$ cat config.mk
export PLATFORM = asap7
export DESIGN_NAME = vga_vblank_scheduler
export DESIGN_NICKNAME = d
export VERILOG_FILES = /design/src/rtl/vga_pkg.sv /design/src/rtl/rr_arbiter.sv /design/src/rtl/vga_vblank_scheduler.sv
export SDC_FILE = /design/constraint.sdc
export NUM_CORES = 1
export LEC_CHECK = 0
export BUFFER_PORTS_ARGS = -buffer_cell BUFx2_ASAP7_75t_R
export CAP_MARGIN = 20
export CORE_ASPECT_RATIO = 1.2
export CORE_UTILIZATION = 40
export CORNER = BC
export DETAILED_ROUTE_END_ITERATION = 6
export GPL_TIMING_DRIVEN = 0
export HOLD_SLACK_MARGIN = 12.0
export PLACE_DENSITY_LB_ADDON = 0.25
export SYNTH_ARGS = -nofsm -noshare
export SYNTH_HDL_FRONTEND = slang
export SYNTH_SLANG_ARGS = --single-unit
$ cat constraint.sdc
# times in ps, capacitances in fF
create_clock -name clk -period 650 [get_ports clk]
set_input_delay 130 -clock clk [delete_from_list [all_inputs] [get_ports clk]]
set_output_delay 130 -clock clk [all_outputs]
set_load 0.5 [all_outputs]
$ cat src/rtl/vga_pkg.sv
// Shared VGA timing constants and the vblank scheduler state encoding.
// The timing generator and the scheduler both import this package.
package vga_pkg;

    localparam int VGA_H_ACTIVE = 640;
    localparam int VGA_H_FRONT  = 16;
    localparam int VGA_H_SYNC   = 96;
    localparam int VGA_H_BACK   = 48;
    localparam int VGA_H_TOTAL  = 800;

    localparam int VGA_V_ACTIVE = 480;
    localparam int VGA_V_FRONT  = 10;
    localparam int VGA_V_SYNC   = 2;
    localparam int VGA_V_BACK   = 33;
    localparam int VGA_V_TOTAL  = 525;

    typedef logic [1:0] sched_state_t;

    localparam sched_state_t ST_DISPLAY   = 2'd0;
    localparam sched_state_t ST_ARBITRATE = 2'd1;
    localparam sched_state_t ST_GRANTED   = 2'd2;
    localparam sched_state_t ST_CLOSED    = 2'd3;

    // Index of the set bit in a one-hot vector of up to 8 requesters.
    function automatic logic [2:0] onehot_idx(input logic [7:0] v);
        logic [2:0] idx;
        idx = '0;
        for (int i = 0; i < 8; i++) begin
            if (v[i]) idx = 3'(i);
        end
        return idx;
    endfunction

endpackage

$ cat src/rtl/rr_arbiter.sv
// Combinational round-robin pick: first eligible index after ptr, wrapping
// modulo NUM_REQ.
module rr_arbiter #(
    parameter int NUM_REQ = 4,
    localparam int PW = $clog2(NUM_REQ)
) (
    input  logic [NUM_REQ-1:0] eligible,
    input  logic [PW-1:0]      ptr,
    output logic [NUM_REQ-1:0] pick,
    output logic               valid
);

    logic [PW-1:0] idx;
    logic          found;

    always_comb begin
        pick  = '0;
        idx   = '0;
        found = 1'b0;
        for (int i = 1; i <= NUM_REQ; i++) begin
            idx = PW'((int'(ptr) + i) % NUM_REQ);
            if (!found && eligible[idx]) begin
                pick[idx] = 1'b1;
                found     = 1'b1;
            end
        end
    end

    assign valid = |eligible;

endmodule

$ cat src/rtl/vga_vblank_scheduler.sv
// Grants a shared display-side resource to one requester at a time, only
// during vertical blanking, round-robin with a per-grant cycle budget.
//
// state     | meaning
// ----------+------------------------------------------------------------
// DISPLAY   | active video; pixel path owns the resource, wait for vblank
// ARBITRATE | vblank open, pick next unserved requester
// GRANTED   | one owner holds gnt until release or budget expiry
// CLOSED    | guard zone reached or everyone served; wait for next frame
module vga_vblank_scheduler
    import vga_pkg::*;
#(
    parameter int NUM_REQ          = 4,
    parameter int V_ACTIVE         = VGA_V_ACTIVE,
    parameter int V_TOTAL          = VGA_V_TOTAL,
    parameter int GUARD_LINES      = 5,
    parameter int MAX_GRANT_CYCLES = 1024,
    parameter int FRAME_CNT_W      = 16
) (
    input  logic                   clk,
    input  logic                   rst,
    input  logic                   enable,
    input  logic [9:0]             ycoor,
    input  logic [NUM_REQ-1:0]     req,
    input  logic [NUM_REQ-1:0]     done,
    output logic [NUM_REQ-1:0]     gnt,
    output logic                   gnt_valid,
    output logic                   vblank_window,
    output logic                   frame_tick,
    output logic [FRAME_CNT_W-1:0] frame_count,
    output logic                   timeout_err
);

    localparam int PW = $clog2(NUM_REQ);
    localparam int CW = $clog2(MAX_GRANT_CYCLES);
    localparam logic [9:0]    Y_ACT    = 10'(V_ACTIVE);
    localparam logic [9:0]    Y_GUARD  = 10'(V_TOTAL - GUARD_LINES);
    localparam logic [CW-1:0] CNT_LAST = CW'(MAX_GRANT_CYCLES - 1);

    sched_state_t           state_q, state_d;
    logic [NUM_REQ-1:0]     gnt_q, gnt_d;
    logic [NUM_REQ-1:0]     served_q, served_d;
    logic [PW-1:0]          ptr_q, ptr_d;
    logic [CW-1:0]          cnt_q, cnt_d;
    logic [FRAME_CNT_W-1:0] fc_q, fc_d;
    logic                   tick_q, tick_d;
    logic                   tout_q, tout_d;
    logic                   gnt_valid_q;
    logic                   vblank_q;
    logic [9:0]             prev_y;

    logic [NUM_REQ-1:0]     eligible;
    logic [NUM_REQ-1:0]     pick;
    logic                   pick_valid;
    logic                   owner_rel;

    assign eligible  = req & ~served_q;
    assign owner_rel = |(gnt_q & (done | ~req));

    rr_arbiter #(.NUM_REQ(NUM_REQ)) u_arb (
        .eligible (eligible),
        .ptr      (ptr_q),
        .pick     (pick),
        .valid    (pick_valid)
    );

    always_comb begin
        state_d  = state_q;
        gnt_d    = gnt_q;
        served_d = served_q;
        ptr_d    = ptr_q;
        cnt_d    = cnt_q;
        fc_d     = fc_q;
        tick_d   = 1'b0;
        tout_d   = 1'b0;

        if (!enable) begin
            state_d  = ST_DISPLAY;
            gnt_d    = '0;
            served_d = '0;
            cnt_d    = '0;
        end else begin
            case (state_q)
                ST_DISPLAY: begin
                    if (ycoor == Y_ACT && prev_y != Y_ACT) begin
                        tick_d   = 1'b1;
                        fc_d     = fc_q + FRAME_CNT_W'(1);
                        served_d = '0;
                        state_d  = ST_ARBITRATE;
                    end
                end
                ST_ARBITRATE: begin
                    // Below V_ACTIVE means the frame wrapped under a long grant.
                    if (ycoor >= Y_GUARD || ycoor < Y_ACT || &served_q) begin
                        state_d = ST_CLOSED;
                    end else if (pick_valid) begin
                        gnt_d   = pick;
                        cnt_d   = '0;
                        state_d = ST_GRANTED;
                    end
                end
                ST_GRANTED: begin
                    cnt_d = cnt_q + CW'(1);
                    if (owner_rel || cnt_q == CNT_LAST) begin
                        tout_d   = !owner_rel;
                        gnt_d    = '0;
                        served_d = served_q | gnt_q;
                        ptr_d    = PW'(onehot_idx(8'(gnt_q)));
                        state_d  = ST_ARBITRATE;
                    end
                end
                ST_CLOSED: begin
                    gnt_d = '0;
                    if (ycoor < Y_ACT) state_d = ST_DISPLAY;
                end
                default: begin
                    gnt_d   = '0;
                    state_d = ST_DISPLAY;
                end
            endcase
        end
    end

    always_ff @(posedge clk or posedge rst) begin
        if (rst) begin
            state_q     <= ST_DISPLAY;
            gnt_q       <= '0;
            served_q    <= '0;
            ptr_q       <= PW'(NUM_REQ - 1);
            cnt_q       <= '0;
            fc_q        <= '0;
            tick_q      <= 1'b0;
            tout_q      <= 1'b0;
            gnt_valid_q <= 1'b0;
            vblank_q    <= 1'b0;
            prev_y      <= '0;
        end else begin
            state_q     <= state_d;
            gnt_q       <= gnt_d;
            served_q    <= served_d;
            ptr_q       <= ptr_d;
            cnt_q       <= cnt_d;
            fc_q        <= fc_d;
            tick_q      <= tick_d;
            tout_q      <= tout_d;
            gnt_valid_q <= |gnt_d;
            vblank_q    <= (state_d == ST_ARBITRATE) || (state_d == ST_GRANTED);
            prev_y      <= ycoor;
        end
    end

    assign gnt           = gnt_q;
    assign gnt_valid     = gnt_valid_q;
    assign vblank_window = vblank_q;
    assign frame_tick    = tick_q;
    assign frame_count   = fc_q;
    assign timeout_err   = tout_q;

endmodule
==> reports/results.ini, run 1 <==
[worst_hold_path]
whs_path_depth = 2
min_to = frame_count[15]
hp-start = frame_count[15]
hp-class = reg -> reg

[critical_path]
crit_path_max_fanout = 8
crit_top_cell = OR4x1
crit_path_top_delay_cell = OR5x1
ff2ff_setup_slack_ps = 386
cp.required_ps = 681
arrival_ps = 339
r2r_start = state_q[0]
crit_chain = BUFx2, OR4x1, OR4x1, OR5x1, OR4x1, BUFx3, OR5x1, XNOR2x1
worst_r2r_endpoint = frame_count[15]
critical_path.top_delay_family = simple AND/OR/NAND/NOR gates
start_kind = input port
critical_path_class = in -> reg
crit_path_end_kind = flip-flop
crit_buf_inv = 2
worst_r2r_path_depth = 7
slowest_delay_ps = 43

[synthesis]
synthCells = 266
ys_types = 31
synth_xor_area_frac = 0.0572
ys_ff_latch = 52
synth.area.top_cells = DFFASRHQNx1 (50%), XNOR2x2 (4.8%), INVx1 (4.3%), NAND2x1 (4.0%), AOI21x1 (3.8%)
synth_flop_cell = DFFASRHQNx1
synth_compound_area_frac = 0.147
synth_warnings = 1
post_synth_and_or_nand_nor_area_fraction = 0.233
ys_seq_area_frac = 0.496
avgSynthCellArea_um2 = 0.149
synth_fa_ha_area_frac = 0
synth_comb_area_leader = simple AND/OR/NAND/NOR gates
yosysTopAreaCell = DFFASRHQNx1
synth_area_um2 = 39.7
yosysTopAreaCellShare = 0.496
async_flop_share = 1.00

[clock_network]
cts_max_level = 2
root_buffer = BUFx4
cts_resized = 0
max-clock-path-buffers = 2
clk_latency_ps = 45
numCtsBuffers = 5
cts_hold_buf = 0
clock-sinks = 52
cts_tree = done
cts_setup_buffers = 0
clk_pin_slew_worst_paths_ps = 22

[layout]
area_delta_synth_final_pct = 22.2
fill_cells = 539
diodes = 0
num-nets-final = 389
drive_gt1_frac = 0.266

[grt]
grt_pass1_wl_um = 1210
grt_pass1_vias = 2693
grtUsageTotal = 0.0653
grt-ovfl-total = 0
grt_max_degree = 23

[routing]
vias = 2736
drtAntennaViolNets = 0
drtIter0Drc = 53
postRouteWirelength_um = 732
first_pass_iters = 2
route.detailed.drc = 0
wl_per_cell_um = 1.63
vias_per_cell = 6.09

[power_and_ir_drop]
seq_power_share = 0.487
combPwrFrac = 0.109
p_int_uw = 104
power_leakage_uw = 0.0234
swShare = 0.336
ir_worst_vdd_uv = 1070
clockPowerShare = 0.404
cellPowerDensity_mw_per_mm2 = 3240
power_uw = 157
p_sw_uw = 52.8

[die]
rows = 40
die_w_um = 11.1
start_util = 0.408
die_area_um2 = 143
coreArea_um2 = 97.4
die_h_um = 12.9
ios = 45

[timing]
fin_crit_ps = 308
rsz0062_at_grt = false
slew_headroom = 0.581
period_share = 0.474
skew_ps = 3.62
finalHoldViolCount = 0
tightest_slew_ps = 134
fin_tns_setup_ps = 0
setup_viol = 0
max_freq_ghz = 3.24
slew_viol_final = 0

[run]
cap_violations = 0

[status]
status = finished clean

[place]
hpwl_um = 587
io_buffers = 42
gp_congestion = 0.519

## tightest hold or removal path, cell delays in order (launching register included)
cell and delay, ps:
DFFASRHQNx1 40, INVx1 9, XNOR2x1 7
## cells in the mapped netlist, types with 5 or more instances
cell	number
DFFASRHQNx1	52
XNOR2x2	12
AOI21x1	13
OR2x2	8
AO21x1	10
AO32x1	5
BUFx2	9
AND4x1	9
OR4x1	11
INVx1	39
NAND2x1	18
AND3x1	15
AND2x2	9
OAI21x1	6
NOR2x1	7
OR3x1	14
## per-layer routing
metal / vias to the layer above / track usage / wire, um
M6: 0 / 0 / 0
M3: 124 / 0.140 / 381
M7: - / 0 / 0
M2: 1539 / 0.138 / 273
M1: 1054 / - / -
M5: 0 / 0.0187 / 18
M4: 19 / 0.0217 / 58
## cell type report
class / instances / area [um2] / share of cell area
tie cells: 52 / 2.27 / 0.0469
inverters: 40 / 1.76 / 0.0363
plain buffers: 11 / 0.831 / 0.0171
well taps: 80 / 2.33 / 0.0481
clock inverters: 2 / 0.190 / 0.00391
repair buffers: 44 / 3.47 / 0.0715
multi-input cells: 162 / 17.4 / 0.358
clock buffers: 6 / 0.583 / 0.0120
flip-flops and latches: 52 / 19.7 / 0.406
## how the worst max path moves through the flow
stage / from / endpoint / slack [ps] / cells past startpoint
2_1_floorplan: ycoor[1] / frame_count[15] / 319 / 7
3_5_place_dp: ycoor[1] / frame_count[15] / 296 / 8
5_1_grt: ycoor[4] / frame_count[15] / 340 / 8
4_1_cts: ycoor[1] / frame_count[15] / 343 / 8
3_3_place_gp: ycoor[1] / frame_count[15] / 296 / 8
6_report: ycoor[1] / frame_count[15] / 342 / 8
## flip-flops by register name, indices dropped and copies added, names as in the netlist
name           flops
gnt                4
frame_count       16
vblank_window      1
cnt_q             10
state_q            2
prev_y            10
frame_tick         1
ptr_q              2
served_q           4
timeout_err        1
gnt_valid          1
## logic make-up after synthesis
logic type      Yosys count
simple gates             99
flops                    52
buf+inv                  51
compound gates           49
xor+xnor                 14
other cells               1
## through the flow
step	instance area [um2]	util	hold WS, ps	setup slack [ps]	cells
after global routing	48.5	0.498	44.9	340	449
final	48.5	0.498	42.2	342	449
after floorplan	42.0	-	40.9	319	317
after CTS	48.5	0.498	42.9	343	449
after detailed placement	47.8	0.490	42.4	296	441
after global placement	47.4	0.486	41.9	296	439
## cell usage in the layout, fill, tap and decap left out, types with 2 or more instances in the layout
cell         count
OA21x2           4
NOR2x1           7
BUFx4            5
OR5x1            4
AOI21x1         13
AO22x1           2
BUFx2           52
DFFASRHQNx1     52
INVx1           39
OR2x2            8
AOI211x1         3
AND3x1          15
OR4x1           11
AO32x1           5
AND5x1           2
NAND2x1         18
AO21x1          10
TIEHIx1         52
XNOR2x2         12
AOI22x1          3
BUFx3            2
OR3x1           14
XNOR2x1          2
AND4x1           9
OAI21x1          6
AND2x2           9
## power by group through the flow
stage | clock, uW | sequential [uW] | combinational (uW)
3_3_place_gp | 0 | 79.1 | 15.8
2_1_floorplan | 0 | 79.0 | 10.6
4_1_cts | 64.7 | 76.5 | 17.1
6_report | 63.5 | 76.4 | 17.1
3_5_place_dp | 0 | 79.0 | 17.1
5_1_grt | 68.1 | 76.5 | 18.2
No activity file was read; power rests on OpenSTA's default activity.
==> run 2, diff against run 1 <==
ABC_AREA = 1   (was unset)
clock period = 270 ps   (was 650 ps; I/O delays follow)
==> run 2 against run 1 <==
Net effect:
- critical path depth increased by 2
- register-to-register slack got worse by 340 ps
- sequential power increased by 150%
- final area increased by 22%
- utilization decreased by 0.32 points
- synthesized area increased by 24%
- synthesized cell count increased by 29%
- clock skew decreased by 1.0 ps
- non-clock buffer count increased by 10
- final cell count increased by 21%
- critical endpoint is now cnt_q[0]
- highest routed layer unchanged
==> reports/results.ini, run 2 <==
[clock_network]
cts_setup_buffers = 0
cts_resized = 0
clock-sinks = 52
numCtsBuffers = 5
root_buffer = BUFx4
clk_latency_ps = 43
max-clock-path-buffers = 2
cts_tree = done
cts_hold_buf = 10
cts_max_level = 2
clk_pin_slew_worst_paths_ps = 22

[routing]
first_pass_iters = 3
drtAntennaViolNets = 0
drtIter0Drc = 43
postRouteWirelength_um = 859
vias = 3168
vias_per_cell = 5.82
wl_per_cell_um = 1.58
route.detailed.drc = 0

[timing]
worst_slack_ps = 41.9
max_freq_ghz = 4.38
skew_ps = 2.60
finalHoldViolCount = 0
fin_crit_ps = 228
tightest_slew_ps = 91.2
slew_headroom = 0.715
slew_viol_final = 0
rsz0062_at_grt = false
fin_tns_setup_ps = 0
period_share = 0.845
setup_viol = 0

[synthesis]
avgSynthCellArea_um2 = 0.144
yosysTopAreaCellShare = 0.401
synth_area_um2 = 49.1
synth.most_common_cell = INVx1
synth.area.top_cells = DFFASRHQNx1 (40%), OAI21x1 (7.4%), NOR3x1 (5.2%), XOR2x2 (5.2%), INVx1 (5.0%)
synth_warnings = 1
synth_common_cells = INVx1 (56), DFFASRHQNx1 (52), OAI21x1 (31), NOR2x1 (26), AND2x2 (21)
synth_flop_cell = DFFASRHQNx1
async_flop_share = 1.00
synthCells = 342
ys_seq_area_frac = 0.401
ys_ff_latch = 52
ys_types = 31
yosysTopAreaCell = DFFASRHQNx1

[worst_hold_path]
hp-class = in -> reg
min_to = prev_y[2]
hp-start = ycoor[2]
whs_path_depth = 2

[place]
hpwl_um = 703
gp_congestion = 0.532
placed_area_um2 = 57.7
io_buffers = 44
pre_cts_ws_ps = 32.0

[layout]
largest_register_ffs = 16
ff_latch_area_um2 = 19.7
fill_cells = 677
layout_commonest_cell = INVx1
num-nets-final = 477
area_delta_synth_final_pct = 20.3
drive_gt1_frac = 0.307
layout_common_cells = INVx1 (56), BUFx2 (55), DFFASRHQNx1 (52), TIEHIx1 (52), OAI21x1 (31)
multi_input_area_um2 = 25.5
fin_area_um2 = 59.1
fin_util = 0.495
diodes = 0

[critical_path]
r2r_start = served_q[1]
crit_path_max_fanout = 10
worst_r2r_path_depth = 10
start_kind = flip-flop
cp.required_ps = 300
arrival_ps = 259
critical_path.top_delay_family = simple AND/OR/NAND/NOR gates
ff2ff_setup_slack_ps = 42
crit_buf_inv = 2
crit_chain = BUFx6f, NAND2x1, AND4x2, NOR2x2, NAND2x2, NAND2x2, AO21x2, BUFx12f, NOR2x2, AO21x2
slowest_delay_ps = 45
crit_path_end_kind = flip-flop
critical_path_class = reg -> reg
worst_r2r_endpoint = cnt_q[0]
crit_path_top_delay_cell = DFFASRHQNx1

[grt]
grt-ovfl-total = 0
grt_pass1_vias = 3287
grtUsageTotal = 0.0641
grt_max_degree = 23
grt_pass1_wl_um = 1460

[power_and_ir_drop]
ir_worst_vdd_uv = 2990
combPwrFrac = 0.159
clockPowerShare = 0.361
power_leakage_uw = 0.0314
swShare = 0.343
p_int_uw = 257
seq_power_share = 0.479
cellPowerDensity_mw_per_mm2 = 6630
p_sw_uw = 134

[die]
ios = 45
start_util = 0.412
die_area_um2 = 171
rows = 44
coreArea_um2 = 119
die_h_um = 14.1
die_w_um = 12.1

[status]
status = finished clean

[run]
cap_violations = 0

[run 2: changes by cell type in the layout (fill, tap and decap cells not counted), sizes merged, moves of 10 or more]
cell	previous run	this run
NOR2	7	29
NOR3	1	16
OR3	14	2
INV	42	59
XOR2	0	16
XNOR2	14	4
OAI21	6	31
AND2	9	21
[run 2: cell families (layout without fill, tap and decap cells)]
kind of cell           count (synthesis)  after routing  synth area share
AND/OR/NAND/NOR                      123            123             0.269
AO/OA/AOI/OAI                         80             80             0.186
buffers and inverters                 66            129            0.0781
flip-flops                            52             52             0.401
XOR/XNOR                              20             20            0.0653
other                                  1             52          0.000891
[run 2: worst register-to-register path: cells and delay by family (launching register included)]
family | cells | stage delay, ps
simple gates | 6 | 102
flops | 1 | 45
buf+inv | 2 | 35
compound gates | 2 | 34
[run 2: layout make-up]
| type | count | area share |
|---|---|---|
| flip-flops and latches | 52 | 0.334 |
| inverters | 57 | 0.0424 |
| clock inverters | 2 | 0.00247 |
| well taps | 88 | 0.0434 |
| multi-input cells | 223 | 0.432 |
| plain buffers | 9 | 0.0225 |
| repair buffers | 56 | 0.0765 |
| tie cells | 52 | 0.0385 |
| clock buffers | 5 | 0.00864 |
[run 2: routing by layer]
layer	part of all wire	track usage	routed length, um
M4	0.054	0.0159	46
M3	0.54	0.145	467
M6	0	0	0
M2	0.37	0.133	319
M7	0	0	0
M5	0.030	0.0146	26
[run 2: how the worst max path moves through the flow]
stage | cells after the start | slack, ps | end | startpoint
2_1_floorplan | 11 | 56 | cnt_q[0] | ycoor[3]
3_3_place_gp | 2 | 32 | ptr_q[0] | rst
3_5_place_dp | 12 | 32 | cnt_q[0] | ycoor[3]
4_1_cts | 10 | 42 | cnt_q[0] | served_q[1]
5_1_grt | 10 | 35 | cnt_q[0] | served_q[1]
6_report | 10 | 42 | cnt_q[0] | served_q[1]
[run 2: per-stage QoR]
stage	total power [uW]	hold WS, ps	cells
floorplan	234	38.2	393
global placement	249	39.2	525
detailed placement	253	39.7	527
CTS	396	19.4	544
global route	406	18.6	544
finish	391	20.7	544
[run 2: power by group through the flow]
stage               Combinational, uW  Clock (uW)  Sequential, uW
finish                           62.4         141             188
global route                     65.9         152             188
CTS                              62.5         145             188
detailed placement               59.1           0             194
global placement                 54.9           0             194
floorplan                        40.3           0             194
==> run 3, diff against run 2 <==
ABC_AREA = 0   (was 1)
clock period = 200 ps   (was 270 ps; I/O delays follow)
==> run 3 against run 2 <==
Net effect:
- first-iteration DRC count down 2.3%
- maximum frequency rose by 0.20%
- largest cell class is now registers
- critical path depth shrank 2
- utilization rose by 5.9 points
- sequential share of layout area grew 3.2 points
- critical path type unchanged
- routed wire length decreased by 6.4%
- final area shrank 8.7%
- clock power is 45% higher
- setup slack worse by 70 ps
- largest power group unchanged
- via count shrank 5.1%
- the flow now finishes with violations (setup timing)
- hold slack got worse by 4.7 ps
==> reports/results.ini, run 3 (synthesized netlist as in run 1, its figures left out) <==
[grt]
grt-ovfl-total = 0
grt_pass1_wl_um = 1350
grtUsageTotal = 0.0722
grt_pass1_vias = 2929
grt_max_degree = 22

[die]
ios = 45
coreArea_um2 = 97.4
start_util = 0.408
die_area_um2 = 143
die_h_um = 12.9
rows = 40
die_w_um = 11.1

[clock_network]
numCtsBuffers = 5
cts_max_level = 2
root_buffer = BUFx4
max-clock-path-buffers = 2
clk_pin_slew_worst_paths_ps = 22
clk_latency_ps = 45
cts_tree = done
clock-sinks = 52

[routing]
m4WireLength_um = 63
drtIter0Drc = 42
route.detailed.drc = 0
wl_per_cell_um = 1.59
vias_per_cell = 5.93
drtAntennaViolNets = 0
postRouteWirelength_um = 804
drt-m2-wl_um = 291
first_pass_iters = 2
wl_m3_um = 428
vias = 3006

[timing]
fin_crit_ps = 228
slew_viol_final = 0
period_share = 1.14
tightest_slew_ps = 58.1
finalHoldViolCount = 0
setup_viol = 15
worst_slack_ps = -27.7
rsz0062_at_grt = true
slew_headroom = 0.819
max_freq_ghz = 4.39
skew_ps = 3.20

[place]
gp_congestion = 0.505
placed_area_um2 = 48.0
hpwl_um = 588
io_buffers = 42
place_inst = 442

[critical_path]
crit_path_max_fanout = 7
ff2ff_setup_slack_ps = -28
start_kind = flip-flop
r2r_start = state_q[1]
slowest_delay_ps = 46
crit_path_end_kind = flip-flop
cp.required_ps = 232
crit_top_cell = OR4x1
crit_path_start = state_q[1]
critical_path_class = reg -> reg
crit_path_top_delay_cell = DFFASRHQNx1
crit_chain = BUFx6f, INVx4, OR4x1, OR5x1, OR4x1, BUFx3, OR3x1, XNOR2x2
arrival_ps = 259

[run]
cap_violations = 0

[layout]
fin_area_um2 = 53.9
largest_register_ffs = 16
layout_commonest_cell = BUFx2
finalNonFillerCells = 507
fill_cells = 537
layout_common_cells = BUFx2 (69), DFFASRHQNx1 (52), TIEHIx1 (52)
diodes = 0
fin_util = 0.554
area_delta_synth_final_pct = 35.7
drive_gt1_frac = 0.370
num-nets-final = 447

[power_and_ir_drop]
ir_worst_vdd_uv = 3460
cellPowerDensity_mw_per_mm2 = 9680
power_leakage_uw = 0.0307

[worst_hold_path]
hp-class = in -> async

[status]
violations = setup timing
status = finished, violations left

[run 3: path summary, 6_finish.rpt]
path                                         to  depth (start not counted)
worst max-delay path            frame_count[13]                          8
worst min-delay path             frame_count[3]                          3
worst max register to register  frame_count[13]                          8
worst min register to register  frame_count[15]                          2
max in group asynchronous              ptr_q[1]                          6
min in group clk                         gnt[0]                          2
[run 3: repair_timing]
action / CTS / global route
resized for setup: 8 / 0
endpoints found under the setup margin: 29 / 26
setup buffers: 31 / 7
endpoints found under the hold margin: 18 / 0
hold buffers: 21 / 0
pin swaps: 26 / 19
[run 3: power breakdown]
group | total [uW] | internal (uW) | switching, uW
Sequential | 248 | 246 | 1.91
Combinational | 68.8 | 27.6 | 41.1
Clock | 205 | 74.4 | 131
[run 3: cell type report]
cell class	instances	area, um2	area share
Timing Repair Buffer	104	8.76	0.162
Tap cell	80	2.33	0.0433
Buffer	9	0.773	0.0143
Clock inverter	2	0.190	0.00351
Sequential cell	52	19.7	0.366
Inverter	40	1.81	0.0335
Multi-Input combinational cell	162	17.5	0.324
Clock buffer	6	0.583	0.0108
Tie cell	52	2.27	0.0422
[run 3: critical path, delay by kind of cell, from the launching register on]
kind | cells | cell delay [ps]
xor+xnor | 1 | 22
flops | 1 | 46
buf+inv | 3 | 37
simple gates | 4 | 108
[run 3: stage by stage]
step	TNS [ps]	setup WS, ps	hold WS [ps]	total power (uW)
2_1_floorplan	-236	-36.4	30.0	291
3_3_place_gp	-687	-58.2	41.8	309
3_5_place_dp	-662	-61.0	42.2	313
4_1_cts	-372	-38.3	15.6	528
5_1_grt	-311	-32.5	15.4	542
6_report	-230	-27.7	16.0	522
[run 3: per-layer routing]
layer  vias up  GRT usage  part of all wire
M1        1171          -                 -
M2        1689      0.151              0.36
M3         127      0.158              0.53
M4          19     0.0219             0.078
M5           0     0.0205             0.025
M6           0          0                 0
M7           -          0                 0
